File: src/rtl/io_pkg.sv
// Shared definitions for the IO-space timer bridge: address map, CTRL fields, FSM encoding.
package io_pkg;

    localparam logic [15:0] T0_BASE_DEF = 16'h7F00;
    localparam logic [15:0] T1_BASE_DEF = 16'h7F10;

    localparam logic [1:0] OFF_CTRL   = 2'd0;
    localparam logic [1:0] OFF_PRESET = 2'd1;
    localparam logic [1:0] OFF_COUNT  = 2'd2;

    localparam int CTRL_EN      = 0;
    localparam int CTRL_MODE_LO = 1;
    localparam int CTRL_MODE_HI = 2;
    localparam int CTRL_IM      = 3;

    localparam logic [1:0] MODE_ONESHOT = 2'b00;
    localparam logic [1:0] MODE_RELOAD  = 2'b01;

    typedef enum logic [1:0] {
        ST_IDLE = 2'd0,
        ST_LOAD = 2'd1,
        ST_CNT  = 2'd2,
        ST_INT  = 2'd3
    } timer_state_e;

    function automatic logic [31:0] be_merge(input logic [31:0] old_v,
                                             input logic [31:0] wd,
                                             input logic [3:0]  be);
        logic [31:0] r;
        for (int i = 0; i < 4; i++) begin
            r[i*8 +: 8] = be[i] ? wd[i*8 +: 8] : old_v[i*8 +: 8];
        end
        return r;
    endfunction

endpackage

File: src/rtl/io_timer.sv
// One countdown timer with CTRL/PRESET/COUNT registers; rd is combinational from state,
// irq is the masked interrupt flag. No backpressure: writes are always accepted.
module io_timer
    import io_pkg::*;
(
    input  logic        clk,
    input  logic        reset,
    input  logic        we,
    input  logic [1:0]  off,
    input  logic [31:0] wd,
    input  logic [3:0]  be,
    output logic [31:0] rd,
    output logic        irq
);

    timer_state_e state_q, state_d;
    logic [3:0]   ctrl_q, ctrl_d;
    logic [31:0]  preset_q, preset_d;
    logic [31:0]  count_q, count_d;
    logic         irq_q, irq_d;

    logic         wr_ctrl, wr_preset, mode_reload;
    logic [31:0]  ctrl_merged;

    assign wr_ctrl     = we && (off == OFF_CTRL);
    assign wr_preset   = we && (off == OFF_PRESET);
    assign mode_reload = (ctrl_q[CTRL_MODE_HI:CTRL_MODE_LO] == MODE_RELOAD);
    assign ctrl_merged = be_merge({28'd0, ctrl_q}, wd, be);

    always_comb begin
        state_d  = state_q;
        ctrl_d   = ctrl_q;
        preset_d = preset_q;
        count_d  = count_q;
        irq_d    = irq_q;

        // Auto-reload flag is a single-cycle pulse.
        if (irq_q && mode_reload) begin
            irq_d = 1'b0;
        end

        unique case (state_q)
            ST_IDLE: begin
                if (ctrl_q[CTRL_EN]) begin
                    state_d = ST_LOAD;
                end
            end
            ST_LOAD: begin
                count_d = preset_q;
                state_d = ST_CNT;
            end
            ST_CNT: begin
                if (!ctrl_q[CTRL_EN]) begin
                    state_d = ST_IDLE;
                end else if (count_q == 32'd0) begin
                    state_d = ST_INT;
                end else begin
                    count_d = count_q - 32'd1;
                end
            end
            ST_INT: begin
                irq_d   = 1'b1;
                state_d = ST_IDLE;
                if (!mode_reload) begin
                    ctrl_d[CTRL_EN] = 1'b0;
                end
            end
            default: state_d = ST_IDLE;
        endcase

        // A configuration write overrides whatever the FSM was about to do.
        if (wr_ctrl || wr_preset) begin
            state_d = ST_IDLE;
            irq_d   = 1'b0;
            count_d = count_q;
            if (wr_ctrl) begin
                ctrl_d = ctrl_merged[3:0];
            end
            if (wr_preset) begin
                preset_d = be_merge(preset_q, wd, be);
            end
        end
    end

    always_ff @(posedge clk or posedge reset) begin
        if (reset) begin
            state_q  <= ST_IDLE;
            ctrl_q   <= 4'd0;
            preset_q <= 32'd0;
            count_q  <= 32'd0;
            irq_q    <= 1'b0;
        end else begin
            state_q  <= state_d;
            ctrl_q   <= ctrl_d;
            preset_q <= preset_d;
            count_q  <= count_d;
            irq_q    <= irq_d;
        end
    end

    always_comb begin
        rd = 32'd0;
        unique case (off)
            OFF_CTRL:   rd = {28'd0, ctrl_q};
            OFF_PRESET: rd = preset_q;
            OFF_COUNT:  rd = count_q;
            default:    rd = 32'd0;
        endcase
    end

    assign irq = irq_q & ctrl_q[CTRL_IM];

endmodule

File: src/rtl/io_bridge_timer.sv
// IO-space bridge decoding two memory-mapped countdown timers and driving hw interrupt lines.
// Read data is registered (1-cycle latency, read-first); no backpressure.
module io_bridge_timer
    import io_pkg::*;
#(
    parameter logic [15:0] T0_BASE   = T0_BASE_DEF,
    parameter logic [15:0] T1_BASE   = T1_BASE_DEF,
    parameter int          NUM_HWINT = 6
) (
    input  logic                 clk,
    input  logic                 reset,
    input  logic                 io_write,
    input  logic [29:0]          pr_addr,
    input  logic [31:0]          pr_wd,
    input  logic [3:0]           pr_be,
    output logic [31:0]          pr_rd,
    output logic [NUM_HWINT-1:0] hw_int
);

    logic        sel_t0, sel_t1;
    logic [1:0]  word_off;
    logic [31:0] rd_t0, rd_t1, rd_d, pr_rd_q;
    logic        irq_t0, irq_t1;
    logic        unused_addr_hi;

    // Only byte-address bits 15:0 take part in decode; each window spans 16 bytes.
    assign sel_t0         = (pr_addr[13:2] == T0_BASE[15:4]);
    assign sel_t1         = (pr_addr[13:2] == T1_BASE[15:4]);
    assign word_off       = pr_addr[1:0];
    assign unused_addr_hi = ^pr_addr[29:14];

    io_timer u_timer0 (
        .clk   (clk),
        .reset (reset),
        .we    (io_write & sel_t0),
        .off   (word_off),
        .wd    (pr_wd),
        .be    (pr_be),
        .rd    (rd_t0),
        .irq   (irq_t0)
    );

    io_timer u_timer1 (
        .clk   (clk),
        .reset (reset),
        .we    (io_write & sel_t1),
        .off   (word_off),
        .wd    (pr_wd),
        .be    (pr_be),
        .rd    (rd_t1),
        .irq   (irq_t1)
    );

    always_comb begin
        rd_d = 32'd0;
        if (sel_t0) begin
            rd_d = rd_t0;
        end else if (sel_t1) begin
            rd_d = rd_t1;
        end
    end

    always_ff @(posedge clk or posedge reset) begin
        if (reset) begin
            pr_rd_q <= 32'd0;
        end else begin
            pr_rd_q <= rd_d;
        end
    end

    assign pr_rd = pr_rd_q;

    always_comb begin
        hw_int    = '0;
        hw_int[0] = irq_t0;
        hw_int[1] = irq_t1;
    end

endmodule

File: config.mk
export PLATFORM = ihp-sg13g2
export DESIGN_NAME = io_bridge_timer
export DESIGN_NICKNAME = d
export VERILOG_FILES = /design/src/rtl/io_pkg.sv /design/src/rtl/io_timer.sv /design/src/rtl/io_bridge_timer.sv
export SDC_FILE = /design/constraint.sdc
export NUM_CORES = 1
export LEC_CHECK = 0
export BUFFER_PORTS_ARGS = -buffer_cell sg13g2_buf_2
export CORE_ASPECT_RATIO = 0.75
export CORE_MARGIN = 35
export CORE_UTILIZATION = 55
export CTS_BUF_LIST = sg13g2_buf_16
export DETAILED_ROUTE_END_ITERATION = 8
export GPL_ROUTABILITY_DRIVEN = 1
export PLACE_DENSITY = 0.79
export SLEW_MARGIN = 25
export SYNTH_ARGS = -nofsm -noshare
export SYNTH_HDL_FRONTEND = slang
export SYNTH_HIERARCHICAL = 1
export SYNTH_SLANG_ARGS = --single-unit
File: constraint.sdc
create_clock -name clk -period 2.1 [get_ports clk]
set_input_delay 0 -clock clk [delete_from_list [all_inputs] [get_ports clk]]
set_output_delay 0 -clock clk [all_outputs]
set_load 0.01 [all_outputs]
File: ihp-sg13g2_excerpts/config.mk
# Excerpt of ihp-sg13g2/config.mk
# A value set with ?= is a default, which the design's own settings replace.
export DONT_USE_CELLS += \
sg13g2_lgcp_1 \
sg13g2_sighold \
sg13g2_slgcp_1 \
sg13g2_dfrbp_2
export MIN_ROUTING_LAYER    ?= Metal2
export MAX_ROUTING_LAYER    ?= Metal5
File: ihp-sg13g2_excerpts/tech.lef
# Excerpt of ihp-sg13g2/lef/sg13g2_tech.lef
LAYER Metal1
  TYPE ROUTING ;
  DIRECTION HORIZONTAL ;
  PITCH 0.42 ;
  WIDTH 0.16 ;
END Metal1
LAYER Metal2
  TYPE ROUTING ;
  DIRECTION VERTICAL ;
  PITCH 0.48 ;
  WIDTH 0.20 ;
END Metal2
LAYER Metal3
  TYPE ROUTING ;
  DIRECTION HORIZONTAL ;
  PITCH 0.42 ;
  WIDTH 0.20 ;
END Metal3
LAYER Metal4
  TYPE ROUTING ;
  DIRECTION VERTICAL ;
  PITCH 0.48 ;
  WIDTH 0.20 ;
END Metal4
LAYER Metal5
  TYPE ROUTING ;
  DIRECTION HORIZONTAL ;
  PITCH 0.42 ;
  WIDTH 0.20 ;
END Metal5
# Excerpt of ihp-sg13g2/lef/sg13g2_stdcell.lef
SITE CoreSite
  CLASS CORE ;
  SIZE 0.48 BY 3.78 ;
END CoreSite
File: ihp-sg13g2_excerpts/setRC.tcl
# Excerpt of ihp-sg13g2/setRC.tcl
# Resistance in kohm and capacitance in pF, per um of wire. Final timing uses extracted values instead.
set_layer_rc -layer Metal2 -resistance 2.53519E-03 -capacitance 1.69121E-04
set_layer_rc -layer Metal3 -resistance 1.54329E-03 -capacitance 1.82832E-04
set_layer_rc -layer Metal4 -resistance 6.31424E-04 -capacitance 1.66454E-04
set_layer_rc -layer Metal5 -resistance 6.84051E-04 -capacitance 8.57431E-05
set_wire_rc -signal -resistance 2.07259E-03 -capacitance 1.73072E-04
set_wire_rc -clock -resistance 2.48603E-03 -capacitance 1.44812E-04
File: ihp-sg13g2_excerpts/cells.lib
/* Parts of the Liberty data used for synthesis and timing (excerpt, values as in the source). It
   holds, for a selection of cell families, the type with the most total area after synthesis of the
   first run. It also covers part of the worst setup path after synthesis of the first run. Some of
   that path's arcs have their delay table, with only the index points near the path's slews and
   loads. Where several tables fit an arc's edges, the slowest sets its delay; tables that set no
   delay on this path are left out. Further tables are examples, with their first few index points
   only. Everything else is left out. */
/* ihp-sg13g2/lib/sg13g2_stdcell_typ_1p20V_25C.lib */
library (sg13g2_stdcell_typ_1p20V_25C) {
  delay_model : table_lookup;
  capacitive_load_unit (1,pf);
  leakage_power_unit : "1pW";
  time_unit : "1ns";
  voltage_unit : "1V";
  nom_temperature : 25;
  nom_voltage : 1.2;
  operating_conditions (sg13g2_stdcell_typ_1p20V_25C) {
    process : 1;
    temperature : 25;
    voltage : 1.2;
  }
  power_lut_template (POWER_7x7ds1) {
    variable_1 : input_transition_time;
    variable_2 : total_output_net_capacitance;
  }
  lu_table_template (TIMING_DELAY_7x7ds1) {
    variable_1 : input_net_transition;
    variable_2 : total_output_net_capacitance;
  }
  power_lut_template (passive_POWER_7x1ds1) {
    variable_1 : input_transition_time;
  }
  cell (sg13g2_a22oi_1) {
    area : 10.8486;
    cell_leakage_power : 138.865;
    pin (Y) {
      direction : "output";
      function : "!((A1*A2)+(B1*B2))";
      timing () {
        related_pin : "A2";
        timing_sense : negative_unate;
        timing_type : combinational;
        when : "(A1 * B1)";
        cell_fall (TIMING_DELAY_7x7ds1) {
          index_1 ("0.0186, 0.0966, 0.174");
          index_2 ("0.001, 0.0234");
          values ( \
            "0.0483823, 0.143352", \
            "0.0785711, 0.180684", \
            "0.0991092, 0.213344" \
          );
        }
      }
    }
    pin (A1) {
      direction : "input";
      capacitance : 0.00310361;
      rise_capacitance : 0.00308057;
      fall_capacitance : 0.00312665;
    }
    pin (A2) {
      direction : "input";
      capacitance : 0.00309569;
      rise_capacitance : 0.00314706;
      fall_capacitance : 0.00304433;
    }
    pin (B1) {
      direction : "input";
      capacitance : 0.00303787;
      rise_capacitance : 0.00317505;
      fall_capacitance : 0.0029007;
    }
    pin (B2) {
      direction : "input";
      capacitance : 0.00301539;
      rise_capacitance : 0.00307879;
      fall_capacitance : 0.002952;
    }
  }
  cell (sg13g2_buf_1) {
    area : 7.2576;
    pin (X) {
      direction : "output";
      function : "A";
      timing () {
        related_pin : "A";
        timing_sense : positive_unate;
        timing_type : combinational;
        cell_fall (TIMING_DELAY_7x7ds1) {
          index_1 ("0.0186, 0.0966");
          index_2 ("0.001, 0.0234");
          values ( \
            "0.0526983, 0.107891", \
            "0.0854813, 0.142136" \
          );
        }
      }
    }
    pin (A) {
      direction : "input";
      capacitance : 0.00226339;
      rise_capacitance : 0.00229273;
      fall_capacitance : 0.00223405;
    }
  }
  cell (sg13g2_buf_4) {
    area : 14.5152;
    pin (X) {
      direction : "output";
      function : "A";
      timing () {
        related_pin : "A";
        timing_sense : positive_unate;
        timing_type : combinational;
        cell_fall (TIMING_DELAY_7x7ds1) {
          index_1 ("0.0186, 0.0966");
          index_2 ("0.001, 0.0936, 0.156");
          values ( \
            "0.0624446, 0.126646, 0.162059", \
            "0.0998451, 0.165055, 0.200625" \
          );
        }
      }
    }
    pin (A) {
      direction : "input";
      capacitance : 0.00370215;
      rise_capacitance : 0.0038592;
      fall_capacitance : 0.00354511;
    }
  }
  cell (sg13g2_dfrbpq_1) {
    area : 48.9888;
    cell_leakage_power : 510.516;
    pin (Q) {
      direction : "output";
      function : "IQ";
      timing () {
        related_pin : "CLK";
        timing_sense : non_unate;
        timing_type : rising_edge;
        cell_fall (TIMING_DELAY_7x7ds1) {
          index_1 ("0.0186, 0.0966");
          index_2 ("0.001, 0.0234");
          values ( \
            "0.154285, 0.209118", \
            "0.191894, 0.246853" \
          );
        }
      }
    }
    pin (CLK) {
      direction : "input";
      capacitance : 0.00276968;
      rise_capacitance : 0.00296935;
      fall_capacitance : 0.00253673;
      internal_power () {
        rise_power (passive_POWER_7x1ds1) {
          index_1 ("0.0186, 0.0966");
          values ( \
            "0.0110468, 0.0106605" \
          );
        }
      }
    }
    pin (D) {
      direction : "input";
      capacitance : 0.00141962;
      rise_capacitance : 0.00140953;
      fall_capacitance : 0.00142972;
    }
    pin (RESET_B) {
      direction : "input";
      capacitance : 0.00508666;
      rise_capacitance : 0.00509659;
      fall_capacitance : 0.00507838;
    }
    ff (IQ,IQN) {
      clear : "RESET_B'";
      clocked_on : "CLK";
      next_state : "D";
    }
  }
  cell (sg13g2_mux2_1) {
    area : 18.144;
    cell_leakage_power : 246.339;
    pin (X) {
      direction : "output";
      function : "(!S*A0)+(S*A1)";
      internal_power () {
        related_pin : "S";
        rise_power (POWER_7x7ds1) {
          index_1 ("0.0186, 0.0966");
          index_2 ("0.001, 0.0234, 0.039");
          values ( \
            "0.00907677, 0.00945737, 0.00948487", \
            "0.00898543, 0.00934673, 0.00940513" \
          );
        }
      }
    }
    pin (A0) {
      direction : "input";
      capacitance : 0.00278055;
      rise_capacitance : 0.00282301;
      fall_capacitance : 0.00273808;
    }
    pin (A1) {
      direction : "input";
      capacitance : 0.00288461;
      rise_capacitance : 0.0029269;
      fall_capacitance : 0.00284232;
    }
    pin (S) {
      direction : "input";
      capacitance : 0.00505031;
      rise_capacitance : 0.00509659;
      fall_capacitance : 0.00500403;
    }
  }
  cell (sg13g2_nand4_1) {
    area : 10.8864;
    pin (Y) {
      direction : "output";
      function : "!(A*B*C*D)";
      timing () {
        related_pin : "C";
        timing_sense : negative_unate;
        timing_type : combinational;
        cell_fall (TIMING_DELAY_7x7ds1) {
          index_1 ("0.0186, 0.0966, 0.174, 0.3294");
          index_2 ("0.001, 0.0234");
          values ( \
            "0.0791897, 0.257114", \
            "0.10484, 0.287102", \
            "0.122763, 0.31317", \
            "0.149237, 0.359991" \
          );
        }
      }
    }
    pin (A) {
      direction : "input";
      capacitance : 0.00287103;
      rise_capacitance : 0.00290247;
      fall_capacitance : 0.00283958;
    }
    pin (B) {
      direction : "input";
      capacitance : 0.00301034;
      rise_capacitance : 0.00310698;
      fall_capacitance : 0.00291369;
    }
    pin (C) {
      direction : "input";
      capacitance : 0.00302907;
      rise_capacitance : 0.00313842;
      fall_capacitance : 0.00291972;
    }
    pin (D) {
      direction : "input";
      capacitance : 0.00299934;
      rise_capacitance : 0.00312127;
      fall_capacitance : 0.00287742;
    }
  }
  cell (sg13g2_nor2_2) {
    area : 10.8864;
    pin (Y) {
      direction : "output";
      function : "!(A+B)";
      timing () {
        related_pin : "B";
        timing_sense : negative_unate;
        timing_type : combinational;
        cell_rise (TIMING_DELAY_7x7ds1) {
          index_1 ("0.0186, 0.0966");
          index_2 ("0.0234, 0.039");
          values ( \
            "0.0993172, 0.144975", \
            "0.133242, 0.179925" \
          );
        }
      }
    }
    pin (A) {
      direction : "input";
      capacitance : 0.00580332;
      rise_capacitance : 0.0057576;
      fall_capacitance : 0.00584904;
    }
    pin (B) {
      direction : "input";
      capacitance : 0.00560432;
      rise_capacitance : 0.00575112;
      fall_capacitance : 0.00545751;
    }
  }
  cell (sg13g2_o21ai_1) {
    area : 9.072;
    cell_leakage_power : 126.64;
    pin (Y) {
      direction : "output";
      function : "!((A1+A2)*B1)";
      timing () {
        related_pin : "A1";
        timing_sense : negative_unate;
        timing_type : combinational;
        cell_rise (TIMING_DELAY_7x7ds1) {
          index_1 ("0.0186, 0.0966, 0.174");
          index_2 ("0.001, 0.0234");
          values ( \
            "0.0668415, 0.223627", \
            "0.0953483, 0.256032", \
            "0.113884, 0.283765" \
          );
        }
      }
    }
    pin (A1) {
      direction : "input";
      capacitance : 0.00337155;
      rise_capacitance : 0.00346418;
      fall_capacitance : 0.00327892;
    }
    pin (A2) {
      direction : "input";
      capacitance : 0.0033406;
      rise_capacitance : 0.00352754;
      fall_capacitance : 0.00315366;
    }
    pin (B1) {
      direction : "input";
      capacitance : 0.00320963;
      rise_capacitance : 0.00329962;
      fall_capacitance : 0.00311964;
    }
  }
}
======== After elaboration in Yosys (flattened, before gate mapping) ========
Index checks and enable logic that the tools add are counted.
storage, ports and cells
  output and inout bits ................... 38
  register bits after elaboration ......... 174
  word-level logic and storage cells ...... 116
  input bits .............................. 69
operators by class
  bitwise operators ....................... 6
  $add $sub $neg .......................... 2
  muxes and demuxes ....................... 36
  reduce and logical (&&, ||, !) cells .... 31
  eq/ne operators ......................... 22
operators by type and width
  kind                                                   count
  2-to-1 mux 32 bit                                      6
  one-hot mux 32 bit (3 select lines)                    2
  one-hot mux 32 bit (2 select lines)                    2
  logical NOT 32 bit                                     2
  subtractor 32 x 1 -> 32 bit, second input constant     2
  AND reduction 3 bit                                    10
  equality test 12 x 11 -> 1 bit, second input constant  2
  2-to-1 mux 1 bit                                       16
  2-to-1 mux 2 bit                                       8
  one-hot mux 2 bit (4 select lines)                     2
  equality test 2 x 1 -> 1 bit, second input constant    5
  equality test 2 bit, second input constant             5
  != test 4 bit, second input constant                   2
  AND reduction 4 bit                                    2
  logical AND 1 bit                                      6
  logical NOT 2 bit                                      3
  != test 3 x 1 -> 1 bit, second input constant          2
  != test 3 bit, second input constant                   2
  nonzero test 3 bit                                     2
  bitwise AND 1 bit                                      4
  != test 2 x 1 -> 1 bit, second input constant          2
  != test 2 bit, second input constant                   2
  AND reduction 2 bit                                    2
  nonzero test 2 bit                                     2
  other kinds (2)                                        4

======== Longest topological paths before layout ========
Gate-level depths: netlist of the first run.
  depth after elaboration ................. 6
  gate-level depth with buffers ........... 11

======== By module ========
The synthesis of the first run kept the hierarchy.
modules (own cells, without submodules)
  module           cells each  times used  seq. area each (sq um)  area each (sq um)
  io_timer         457         2           3478.2                  7226.8
  io_bridge_timer  160         1           1567.6                  2763.3

======== Least setup slack after synthesis of the first run ========
No wires, ideal clock.
  kind .................................... reg2reg
  from .................................... reg u_timer0.count_q[0]
  to ...................................... reg u_timer0.count_q[25]
  setup time .............................. 0.127 ns
  clock period less this slack ............ 1.392 ns
  buffers on the path ..................... 3
  arrival time ............................ 1.265 ns
  path slack .............................. 0.708 ns
  cell stages (with the launch flop) ...... 10
  path through ............................ dfrbpq_1 -> buf_4 -> nor4_2 -> nand4_1 -> buf_2 -> nor2_2 -> nand4_1 -> buf_1 -> o21ai_1 -> a22oi_1
on the way
  longest elaborated chain between the ends .. 4
  elaborated cells on any way between the ends .. 7
  classes of those cells .................. add/sub: 1; eq/ne: 1; mux: 3; reduce/logical: 2
RTL lines
  what                                 line            RTL
  start, declared                      io_timer.sv:19  logic [31:0] count_q, count_d;
  start signal, assigned               io_timer.sv:96  count_q <= count_d;
  subtractor 32 x 1 -> 32 bit          io_timer.sv:58  count_d = count_q - 32'd1;
  2-to-1 mux 32 bit                    io_timer.sv:55  end else if (count_q == 32'd0) begin
  2-to-1 mux 32 bit                    io_timer.sv:53  if (!ctrl_q[CTRL_EN]) begin
  one-hot mux 32 bit (2 select lines)  io_timer.sv:42  unique case (state_q)
Parallel ways exist; a longest one is shown, timed or not. The select of a mux whose other input is x is not followed.
A chain may end at the register's enable or synchronous reset.

======== Final worst setup path of the first run ========
  from .................................... reg u_timer0.count_q[0]
  to ...................................... reg u_timer0.count_q[24]
The elaborated chain is that of the path after synthesis.

======== Cells and area after synthesis of the first run, for the excerpt's cell types ========
instances and area
  cell type         count  area of all instances (sq um)
  dfrbpq_1          174    8524.1
  mux2_1            74     1342.7
  a22oi_1           92     998.1
  o21ai_1           108    979.8
  buf_1             65     471.7
  nand4_1           26     283.0
  buf_4             7      101.6
  nor2_2            2      21.8
  other types (21)  526    4494.3
  total             1074   17217.0

======== Slew, load and delay along the worst setup path after synthesis of the first run ========
No wires, ideal clock.
launch
  kind .................................... reg2reg
  launch clock arrival .................... 0.0000 ns
arcs
  cell type  timing arc  edges       input transition (ns)  output load (pF)  cell delay (ns)  output arrival (ns)
  dfrbpq_1   CLK->Q      rise->fall  0.0000                 0.0036            0.1515           0.1515
  buf_4      A->X        fall->fall  0.0218                 0.0206            0.0776           0.2292
  nor4_2     A->Y        fall->rise  0.0308                 0.0220            0.2412           0.4704
  nand4_1    C->Y        rise->fall  0.2443                 0.0026            0.1488           0.6192
  buf_2      A->X        fall->fall  0.0912                 0.0230            0.1250           0.7442
  nor2_2     B->Y        fall->rise  0.0493                 0.0252            0.1180           0.8622
  nand4_1    C->Y        rise->fall  0.1237                 0.0022            0.1213           0.9835
  buf_1      A->X        fall->fall  0.0768                 0.0155            0.1135           1.0970
  o21ai_1    A1->Y       fall->rise  0.0576                 0.0032            0.0963           1.1934
  a22oi_1    A2->Y       rise->fall  0.0734                 0.0014            0.0715           1.2649
at the end point
  arrival time ............................ 1.2649 ns
  data required time ...................... 1.9733 ns
  path slack .............................. 0.7084 ns

==> results.sh, run 1 <==
export IMPL_die_area_um2=61200
export IMPL_fin_nets=1352
export IMPL_fmax_mhz=509
export IMPL_tapCellCount=0
export IMPL_synthSimpleGateAreaFrac=0.169
export IMPL_worstMarginPinSlew_ns=0.728
export IMPL_seqCellArea_um2=8520
export IMPL_grt_max_degree=17
export IMPL_holdBufCountCts=32
export IMPL_synth_top_area_cell="dfrbpq_1"
export IMPL_yosys_top_cells_area="dfrbpq_1 (50%), mux2_1 (7.8%), a22oi_1 (5.8%), o21ai_1 (5.7%), a21oi_1 (4.8%)"
export IMPL_cts_reportedPaths_clkPinSlew_ns=0.02
export IMPL_ys_warn_count=5
export IMPL_drv_fanout=1
export IMPL_core_area_um2=30100
export IMPL_cp_top_family="simple AND/OR/NAND/NOR gates"
export IMPL_yosysSeqAreaShare=0.495
export IMPL_drt_first_iter_violations=626
export IMPL_synth_area_mux_share=0.0780
export IMPL_synth_comb_area_leader="compound AO/OA/AOI/OAI gates"
export IMPL_ys_seq_elements=174
export IMPL_hold_viol_final=0
export IMPL_synth_cell_types=29
export IMPL_detail_route_wl_per_cell_um=31.4
export IMPL_cp_slowest_stage_delay_ns=0.37
export IMPL_diodes=0
export IMPL_clock_sinks=174
export IMPL_grt_pass1_vias=8656
export IMPL_placement_io_buffers=86
export IMPL_synth_compound_area_frac=0.177
export IMPL_track_usage=0.0845
export IMPL_finalWirelength_mm=40.6
export IMPL_rsz0062_at_grt="no"
export IMPL_antenna_found_initial=0
export IMPL_cp_end_kind="flip-flop"
export IMPL_fin_worst_skew_ns=0.00612
export IMPL_fin_tns_setup_ns=0
export IMPL_chipHeight_um=223
export IMPL_cts_tree="done"
export IMPL_finalSetupViolCount=0
export IMPL_grt_remaining_overflow=0
export IMPL_p_leak_nw=733
export IMPL_syn2layout_area_growth_pct=22.0
export IMPL_post_dp_hpwl_mm=30.1
export IMPL_crit_chain="nor4_2 -> buf_1 -> nand4_1 -> nor2_2 -> nand4_1 -> o21ai_1 -> a21oi_1"
export IMPL_layout_commonest_cell="dfrbpq_1"
export IMPL_cpMostUsedCell="nand4_1"
export IMPL_final_instance_count_excl_fill=1295
export IMPL_firstDrtPassIters=5
export IMPL_gp_congestion=0.560
export IMPL_drv_slew=0
export IMPL_required_ns=2.26
export IMPL_yosysTopAreaCellShare=0.495
export IMPL_cts_resized=0
export IMPL_crit_type="reg -> reg"
export IMPL_cpMaxStageDelayCell="nand4_1"
export IMPL_antenna_left=0
export IMPL_arrival_ns=2.12
export IMPL_worstSkewPairLatency_ns=0.29
export IMPL_via_count=8980
export IMPL_die_w_um=274
export IMPL_worstHoldPathType="in -> reg"
export IMPL_syn_inst=1074
export IMPL_cts_htree_levels=5
export IMPL_fill_cells=1301
export IMPL_ir_worst_vdd_mv=9.35
export IMPL_cts_buffers=49
export IMPL_root_buffer="buf_16"
export IMPL_ios=107
export IMPL_row_count=39
export IMPL_clockBufferDepth=3
export IMPL_initial_core_util=0.573
export IMPL_slew_headroom=0.710
export IMPL_worstPathMaxFanout=8
export IMPL_vias_per_cell=6.93
export IMPL_syn_area_um2=17200
export IMPL_outcome="finished with violations"
export IMPL_final_cell_mix="dfrbpq_1 (174), buf_1 (125), inv_1 (114), o21ai_1 (108), buf_2 (94)"
export IMPL_cap_violations=0
export IMPL_drive_gt1_frac=0.117
export IMPL_startpoint_type="flip-flop"
export IMPL_dpl_cell_count=1200
export IMPL_min_period_ns=1.97
export IMPL_min_period_over_period=0.936
export IMPL_post_cts_setup_buffer_count=0
export IMPL_power_density_nw_per_um2=448
export IMPL_multi_input_area_um2=7300
export IMPL_violations="fanout limit"
export IMPL_synth_xor_area_frac=0
export IMPL_grt_first_pass_wirelength_mm=61.7
export IMPL_avgSynthCellArea_um2=16.0
export IMPL_path_buf_inv=1
export IMPL_drc_errors=0
kinds of logic (layout without fill, tap and decap cells):
| group | count (synthesis) | in the layout |
|---|---|---|
| flip-flops | 174 | 174 |
| AO/OA/AOI/OAI | 310 | 310 |
| multiplexers | 74 | 74 |
| AND/OR/NAND/NOR | 318 | 318 |
| other | 1 | 4 |
| buffers and inverters | 197 | 415 |
registers in the layout, summed over array words and instances (netlist names):
register           flops
u_timer1/irq_q         1
u_timer0/state_q       2
u_timer0/count_q      32
pr_rd                 32
u_timer0/ctrl_q        4
u_timer1/preset_q     32
u_timer0/irq_q         1
u_timer1/state_q       2
u_timer1/count_q      32
u_timer1/ctrl_q        4
u_timer0/preset_q     32
per-stage QoR:
stage	area [um2]	setup WS [ns]	power (mW)	hold slack, ns	utilization
2_1_floorplan	17200	0.654	4.58	0.110	-
3_3_place_gp	18200	0.334	4.68	0.208	0.605
3_5_place_dp	18200	0.259	4.69	0.214	0.605
4_1_cts	21000	0.231	9.39	0.00540	0.698
5_1_grt	21000	0.0649	9.59	0.0312	0.698
6_report	21000	0.134	9.40	0.0404	0.698
Yosys cell counts:
master	instances
nor2_2	2
or2_1	2
nor4_1	9
dfrbpq_1	174
tielo	1
nor2_1	26
buf_1	65
inv_1	100
a221oi_1	2
and2_1	19
nand2b_1	24
nor3_1	55
nand4_1	26
or3_1	2
nor3_2	4
a21oi_1	92
nand3_1	32
o21ai_1	108
nor4_2	2
buf_4	7
mux2_1	74
a22oi_1	92
nor2b_1	54
buf_2	22
and3_1	2
nand3b_1	8
nand2_1	51
buf_8	3
a21o_1	16
worst reg2reg max path: cells and delay by family (launching register included):
kind / cells / stage delay (ns)
AO/OA/AOI/OAI: 2 / 0.30
AND/OR/NAND/NOR: 4 / 1.11
flip-flops: 1 / 0.22
buffers and inverters: 1 / 0.19
power by group:
| part | switching (mW) | internal [mW] |
|---|---|---|
| Combinational | 0.167 | 0.115 |
| Clock | 1.30 | 3.40 |
| Sequential | 0.0158 | 4.40 |
cell type report:
cell class | count | share of cell area
clock buffers | 49 | 0.106
clock inverters | 14 | 0.00363
inverters | 100 | 0.0259
multi-input cells | 702 | 0.348
flip-flops and latches | 174 | 0.406
tie cells | 4 | 0.00138
repair buffers | 252 | 0.110
routing by layer:
layer / vias up / routed length, um / GRT usage / part of all wire
Metal5: - / 80 / 0 / 0.0020
Metal2: 4139 / 19900 / 0.204 / 0.49
Metal1: 4332 / - / - / -
Metal3: 497 / 17800 / 0.135 / 0.44
Metal4: 12 / 2840 / 0.00608 / 0.070
final timing paths:
path	startpoint	depth (start not counted)	slack (ns)	end
max	u_timer0/count_q[0]	7	0.13	u_timer0/count_q[24]
min	pr_addr[9]	4	0.04	pr_rd[3]
max reg2reg	u_timer0/count_q[0]	7	0.13	u_timer0/count_q[24]
min reg2reg	u_timer1/irq_q	2	0.31	u_timer1/irq_q
max in group asynchronous	reset	5	1.35	u_timer1/count_q[1]
min in group asynchronous	reset	2	0.06	pr_rd[0]
(Power assumes the default switching activity.)
==> run 2, diff against run 1 <==
--- a/config.mk
+++ b/config.mk
@@ -6,10 +6,11 @@
 export NUM_CORES = 1
 export LEC_CHECK = 0
 export BUFFER_PORTS_ARGS = -buffer_cell sg13g2_buf_2
+export CAP_MARGIN = 20
 export CORE_ASPECT_RATIO = 0.75
 export CORE_MARGIN = 35
 export CORE_UTILIZATION = 55
-export CTS_BUF_LIST = sg13g2_buf_16
+export CTS_BUF_LIST = sg13g2_buf_4 sg13g2_buf_8
 export DETAILED_ROUTE_END_ITERATION = 8
 export GPL_ROUTABILITY_DRIVEN = 1
 export PLACE_DENSITY = 0.79
==> run 2 against run 1 <==
- worst hold slack lost 0.015 ns
- register-to-register slack is essentially flat
- largest power group is now registers
- flip-flop and latch count is the same
- clock skew rose by 0.0031 ns
- wire length shrank 2.7%
- worst setup slack better by 0.0042 ns
- clock power fell by 42%
- sequential power about the same
- the run still ends with fanout limit unresolved
==> results.sh, run 2 (same netlist as run 1, synthesis figures left out) <==
export IMPL_cts_reportedPaths_clkPinSlew_ns=0.03
export IMPL_drv_fanout=1
export IMPL_die_w_um=274
export IMPL_layout_commonest_cell="dfrbpq_1"
export IMPL_crit_chain="nor4_2 -> buf_1 -> nand4_1 -> nor2_2 -> nand4_1 -> o21ai_1 -> a22oi_1"
export IMPL_cts_buffers=49
export IMPL_antenna_found_initial=0
export IMPL_rsz0062_at_grt="no"
export IMPL_final_util=0.665
export IMPL_grt_pass1_vias=8589
export IMPL_die_area_um2=61200
export IMPL_total_power_mw=7.44
export IMPL_syn2layout_area_growth_pct=16.1
export IMPL_finalSetupViolCount=0
export IMPL_antenna_left=0
export IMPL_fin_nets=1355
export IMPL_cts_resized=0
export IMPL_p_switching_mw=1.19
export IMPL_via_count=8799
export IMPL_switching_share=0.161
export IMPL_cpMostUsedCell="nand4_1"
export IMPL_wl_metal4_mm=2.18
export IMPL_p_leak_nw=758
export IMPL_drive_gt1_frac=0.117
export IMPL_cp_end_kind="flip-flop"
export IMPL_clock_sinks=174
export IMPL_clock_power_share=0.369
export IMPL_cap_violations=0
export IMPL_cpMaxStageDelayCell="nand4_1"
export IMPL_detail_route_wl_per_cell_um=30.4
export IMPL_post_dp_hpwl_mm=30.1
export IMPL_placement_io_buffers=86
export IMPL_hold_viol_final=0
export IMPL_fill_cells=1417
export IMPL_drc_errors=0
export IMPL_power_density_nw_per_um2=372
export IMPL_seqCellArea_um2=8520
export IMPL_initial_core_util=0.573
export IMPL_root_buffer="buf_8"
export IMPL_worstMarginPinSlew_ns=0.697
export IMPL_min_period_ns=1.96
export IMPL_combPwrFrac=0.038
export IMPL_firstDrtPassIters=5
export IMPL_drv_slew=0
export IMPL_final_cell_mix="dfrbpq_1 (174), buf_1 (125), inv_1 (114), o21ai_1 (108), buf_2 (94)"
export IMPL_wl_metal3_mm=17.7
export IMPL_track_usage=0.0818
export IMPL_path_buf_inv=1
export IMPL_arrival_ns=2.14
export IMPL_fin_worst_skew_ns=0.00926
export IMPL_post_cts_setup_buffer_count=0
export IMPL_dpl_cell_count=1200
export IMPL_startpoint_type="flip-flop"
export IMPL_worstPathMaxFanout=8
export IMPL_slew_headroom=0.722
export IMPL_p_seq_frac=0.593
export IMPL_holdBufCountCts=35
export IMPL_multi_input_area_um2=7300
export IMPL_vias_per_cell=6.78
export IMPL_metal2_length_mm=19.5
export IMPL_worstSkewPairLatency_ns=0.31
export IMPL_clockBufferDepth=3
export IMPL_fmax_mhz=510
export IMPL_required_ns=2.28
export IMPL_ir_worst_vdd_mv=9.24
export IMPL_fin_tns_setup_ns=0
export IMPL_cp_slowest_stage_delay_ns=0.39
export IMPL_cp_top_family="simple AND/OR/NAND/NOR gates"
export IMPL_intPower_mw=6.24
export IMPL_grt_max_degree=17
export IMPL_min_period_over_period=0.934
export IMPL_crit_type="reg -> reg"
export IMPL_violations="fanout limit"
export IMPL_drt_first_iter_violations=559
export IMPL_grt_remaining_overflow=0
export IMPL_gp_congestion=0.560
export IMPL_ios=107
export IMPL_grt_first_pass_wirelength_mm=59.5
export IMPL_row_count=39
export IMPL_tapCellCount=0
export IMPL_diodes=0
export IMPL_final_instance_count_excl_fill=1298
export IMPL_finalWirelength_mm=39.5
export IMPL_worstHoldPathType="in -> reg"
export IMPL_cts_htree_levels=5
export IMPL_core_area_um2=30100
export IMPL_chipHeight_um=223
export IMPL_outcome="finished with violations"
export IMPL_cts_tree="done"
==> run 2: cell types whose count changed in the layout (fill, tap and decap cells not counted) <==
| cell | change |
|---|---|
| buf_16 | -49 |
| buf_8 | +49 |
| dlygate4sd3_1 | +3 |
==> run 2: per-layer routing <==
layer   vias up  share of wire  global-route usage
Metal5        -         0.0019                   0
Metal4        8          0.055             0.00506
Metal1     4334              -                   -
Metal3      399           0.45               0.134
Metal2     4058           0.49               0.194
==> run 2: through the flow <==
stage / setup WS (ns) / instance area, um2 / hold slack (ns)
after global placement: 0.334 / 18200 / 0.208
final: 0.138 / 20000 / 0.0256
after floorplan: 0.654 / 17200 / 0.110
after global routing: 0.0817 / 20000 / 0.00543
after detailed placement: 0.259 / 18200 / 0.214
after CTS: 0.235 / 20000 / 0.00210
==> run 2: worst reg2reg max path, delay by kind of cell (launching register included) <==
kind,cells,stage delay [ns]
buffers and inverters,1,0.19
AOI/OAI and AO/OA,2,0.31
DFF,1,0.22
and+or+nand+nor,4,1.13
==> run 2: path summary, 6_finish.rpt <==
check                                    start                    to  slack, ns  depth (start not counted)
min in group asynchronous                reset              pr_rd[2]       0.04                          2
hold reg to reg             u_timer0/ctrl_q[0]    u_timer0/ctrl_q[0]       0.31                          2
hold / removal                     pr_addr[10]              pr_rd[1]       0.03                          4
setup reg to reg           u_timer0/count_q[0]  u_timer0/count_q[23]       0.14                          7
max in group asynchronous                reset             pr_rd[25]       1.36                          4
setup / recovery           u_timer0/count_q[0]  u_timer0/count_q[23]       0.14                          7
==> run 2: power groups by stage <==
stage	Clock [mW]	Combinational, mW	Sequential [mW]
4_1_cts	2.73	0.277	4.41
2_1_floorplan	0	0.131	4.45
3_5_place_dp	0	0.237	4.45
6_report	2.74	0.282	4.41
5_1_grt	2.90	0.305	4.41
3_3_place_gp	0	0.231	4.45
==> run 2: final cells by class <==
type | instances | area share
clock buffer | 49 | 0.0578
clock inverter | 14 | 0.00381
inverter | 100 | 0.0272
multi-input combinational | 702 | 0.365
sequential | 174 | 0.427
tie | 4 | 0.00145
timing repair buffer | 255 | 0.118
==> run 3, diff against run 2 <==
--- a/config.mk
+++ b/config.mk
@@ -5,15 +5,17 @@
 export SDC_FILE = /design/constraint.sdc
 export NUM_CORES = 1
 export LEC_CHECK = 0
+export ABC_AREA = 1
 export BUFFER_PORTS_ARGS = -buffer_cell sg13g2_buf_2
 export CAP_MARGIN = 20
 export CORE_ASPECT_RATIO = 0.75
-export CORE_MARGIN = 35
+export CORE_MARGIN = 20
 export CORE_UTILIZATION = 55
 export CTS_BUF_LIST = sg13g2_buf_4 sg13g2_buf_8
 export DETAILED_ROUTE_END_ITERATION = 8
 export GPL_ROUTABILITY_DRIVEN = 1
 export PLACE_DENSITY = 0.79
+export SETUP_SLACK_MARGIN = 0.15
 export SLEW_MARGIN = 25
 export SYNTH_ARGS = -nofsm -noshare
 export SYNTH_HDL_FRONTEND = slang
==> run 3 against run 2 <==
- the run ends with fanout limit, setup timing unresolved
- clock power about the same
- register-to-register slack got worse by 0.20 ns
- clock skew decreased by 0.0029 ns
- via count increased by 10%
- sequential share of layout area decreased by 3.8 points
- critical path type unchanged
- largest power group unchanged
==> results.sh, run 3 <==
export IMPL_crit_type="reg -> reg"
export IMPL_antenna_left=0
export IMPL_cp_slowest_stage_delay_ns=0.18
export IMPL_top_layer_used="Metal4"
export IMPL_synth_cell_types=31
export IMPL_min_to="u_timer0/preset_q[11]"
export IMPL_r2r_slack_ns=-0.06
export IMPL_p_leak_nw=739
export IMPL_finalWirelength_mm=40.1
export IMPL_layout_commonest_cell="nand2_1"
export IMPL_yosysTopAreaCellShare=0.478
export IMPL_wl_metal3_mm=17.4
export IMPL_row_count=40
export IMPL_outcome="finished with violations"
export IMPL_worstMarginPinSlew_ns=0.435
export IMPL_clock_sinks=174
export IMPL_cts_reportedPaths_clkPinSlew_ns=0.03
export IMPL_syn_inst=1303
export IMPL_vias_per_cell=6.02
export IMPL_final_cell_mix="nand2_1 (272), dfrbpq_1 (170), inv_1 (168), buf_1 (147), nand2_2 (129)"
export IMPL_fmax_mhz=463
export IMPL_die_area_um2=48600
export IMPL_grt_pass1_vias=9349
export IMPL_slew_headroom=0.826
export IMPL_tapCellCount=0
export IMPL_total_power_mw=7.42
export IMPL_grt_max_degree=17
export IMPL_violations="fanout limit, setup timing"
export IMPL_ir_worst_vdd_mv=8.64
export IMPL_min_period_ns=2.16
export IMPL_timing_rr_start="u_timer0/count_q[0]"
export IMPL_synth_common_cells="nand2_1 (394), dfrbpq_1 (174), inv_1 (157)"
export IMPL_finalSetupViolCount=25
export IMPL_crit_chain="nor2_2 -> nand4_1 -> buf_2 -> nor3_2 -> nand4_1 -> buf_2 -> nor3_2 -> nand4_1 -> nor3_2 -> buf_1 -> buf_2 -> buf_8 -> buf_16 -> nand3_1 -> nand2_1 -> nand3_1 -> nand2_1 -> nand2_1 -> nand2_1"
export IMPL_required_ns=2.29
export IMPL_via_count=9684
export IMPL_drv_slew=0
export IMPL_multi_input_area_um2=8010
export IMPL_chipHeight_um=196
export IMPL_clockBufferDepth=3
export IMPL_initial_core_util=0.569
export IMPL_reg2reg_depth=19
export IMPL_ys_warn_count=5
export IMPL_syn_area_um2=17800
export IMPL_wl_metal4_mm=1.83
export IMPL_ys_seq_elements=174
export IMPL_post_dp_hpwl_mm=29.4
export IMPL_cp_end_kind="flip-flop"
export IMPL_cpMaxStageDelayCell="dfrbpq_1"
export IMPL_rr_endpoint="u_timer0/count_q[28]"
export IMPL_dp_slack_ns=-0.00681
export IMPL_metal2_length_mm=20.9
export IMPL_syn2layout_area_growth_pct=23.3
export IMPL_holdPathStages=3
export IMPL_diodes=0
export IMPL_arrival_ns=2.35
export IMPL_grt_remaining_overflow=0
export IMPL_setup_ws_ns=-0.0602
export IMPL_worstSkewPairLatency_ns=0.31
export IMPL_cap_violations=0
export IMPL_fill_cells=1489
export IMPL_die_w_um=248
export IMPL_final_instance_count_excl_fill=1609
export IMPL_path_buf_inv=6
export IMPL_track_usage=0.106
export IMPL_dpl_cell_area_um2=18800
export IMPL_drt_first_iter_violations=616
export IMPL_min_period_over_period=1.03
export IMPL_antenna_found_initial=0
export IMPL_hold_viol_final=0
export IMPL_core_area_um2=31400
export IMPL_detail_route_wl_per_cell_um=24.9
export IMPL_firstDrtPassIters=5
export IMPL_cp_top_family="simple AND/OR/NAND/NOR gates"
export IMPL_yosysSeqAreaShare=0.478
export IMPL_worstHoldPathType="in -> reg"
export IMPL_fin_tns_setup_ns=-0.263
export IMPL_yosysMostFrequentCell="nand2_1"
export IMPL_power_density_nw_per_um2=338
export IMPL_hold_start="pr_be[1]"
export IMPL_synth_top_area_cell="dfrbpq_1"
export IMPL_placement_io_buffers=86
export IMPL_cpMostUsedCell="nand2_1"
export IMPL_dpl_cell_count=1458
export IMPL_seqCellArea_um2=8530
export IMPL_cts_tree="done"
export IMPL_cts_htree_levels=5
export IMPL_ios=107
export IMPL_fin_nets=1666
export IMPL_rsz0062_at_grt="yes"
export IMPL_fin_worst_skew_ns=0.00633
export IMPL_root_buffer="buf_8"
export IMPL_avgSynthCellArea_um2=13.7
export IMPL_cts_buffers=49
export IMPL_grt_first_pass_wirelength_mm=61.4
export IMPL_drive_gt1_frac=0.206
export IMPL_drc_errors=0
export IMPL_gp_congestion=0.576
export IMPL_synthFlopType="dfrbpq_1"
export IMPL_startpoint_type="flip-flop"
export IMPL_stdcell_area_um2=22000
export IMPL_yosys_top_cells_area="dfrbpq_1 (48%), nand2_1 (16%), o21ai_1 (5.9%), inv_1 (4.8%), nand3_1 (4.7%)"
export IMPL_drv_fanout=1
export IMPL_worstPathMaxFanout=8
==> run 3: cell types whose count changed after synthesis, sizes merged, moves of 12 or more <==
cell    delta
a21o      -14
a21oi     -12
a22oi     -74
and2      -15
buf       -26
inv       +61
mux2      -58
nand2    +350
nand2b    -20
nand3     +60
nand4     -16
nor2      +85
nor2b     -51
nor3      -41
==> run 3: timing repair <==
action                                  4_1_cts  5_1_grt
setup buffers                                35       17
endpoints found under the setup margin       64       65
endpoints found under the hold margin        75        0
hold buffers                                 36        0
pin swaps                                    22       47
gates resized for setup                      86      100
==> run 3: logic make-up (layout without fill, tap and decap cells) <==
family	count (synthesis)	count (layout)	synth area share
AOI/OAI and AO/OA	216	216	0.113
xor gates and xnor gates	6	6	0.00489
buffers and inverters	232	535	0.0971
DFF	174	174	0.478
muxes	16	16	0.0163
other	1	4	0.000407
and+or+nand+nor	658	658	0.290
==> run 3: how the worst max path moves through the flow <==
stage               cells past startpoint  slack [ns]                    to                start
floorplan                              14        0.22   u_timer0/count_q[0]  u_timer0/count_q[0]
global placement                       15        0.07   u_timer1/count_q[0]  u_timer1/count_q[1]
detailed placement                     16      -0.007  u_timer0/count_q[24]  u_timer0/count_q[2]
CTS                                    17        0.05  u_timer0/count_q[20]  u_timer0/count_q[0]
global route                           17       -0.21   u_timer1/state_q[0]  u_timer1/count_q[0]
finish                                 19       -0.06  u_timer0/count_q[28]  u_timer0/count_q[0]
==> run 3: metal layers <==
| metal | vias to the layer above | global-route usage |
|---|---|---|
| Metal5 | - | 0 |
| Metal4 | 0 | 0.00206 |
| Metal3 | 326 | 0.168 |
| Metal2 | 4464 | 0.266 |
| Metal1 | 4894 | - |
==> run 3: metrics by stage <==
step                      utilization  hold slack, ns
after floorplan                     -           0.114
after global placement          0.600           0.191
after detailed placement        0.600           0.196
after CTS                       0.681         0.00208
after global routing            0.701          0.0197
final                           0.701          0.0194
==> run 3: worst min-delay path, cell delays in order <==
cell and delay (ns):
buf_2 0.08, nand3_1 0.12, a21oi_1 0.09
==> run 3: report_power, final <==
group	total (mW)	internal [mW]	switching, mW
registers	4.39	4.38	0.00986
logic	0.302	0.114	0.188
clock network	2.73	1.73	1.00
total	7.42	6.22	1.20
==> run 3: layout make-up <==
| cell class | instances | share of cell area |
|---|---|---|
| multi-input cells | 896 | 0.365 |
| inverters | 161 | 0.0408 |
| repair buffers | 311 | 0.149 |
| flip-flops and latches | 174 | 0.388 |
| tie cells | 4 | 0.00132 |
| clock inverters | 14 | 0.00347 |
| clock buffers | 49 | 0.0526 |
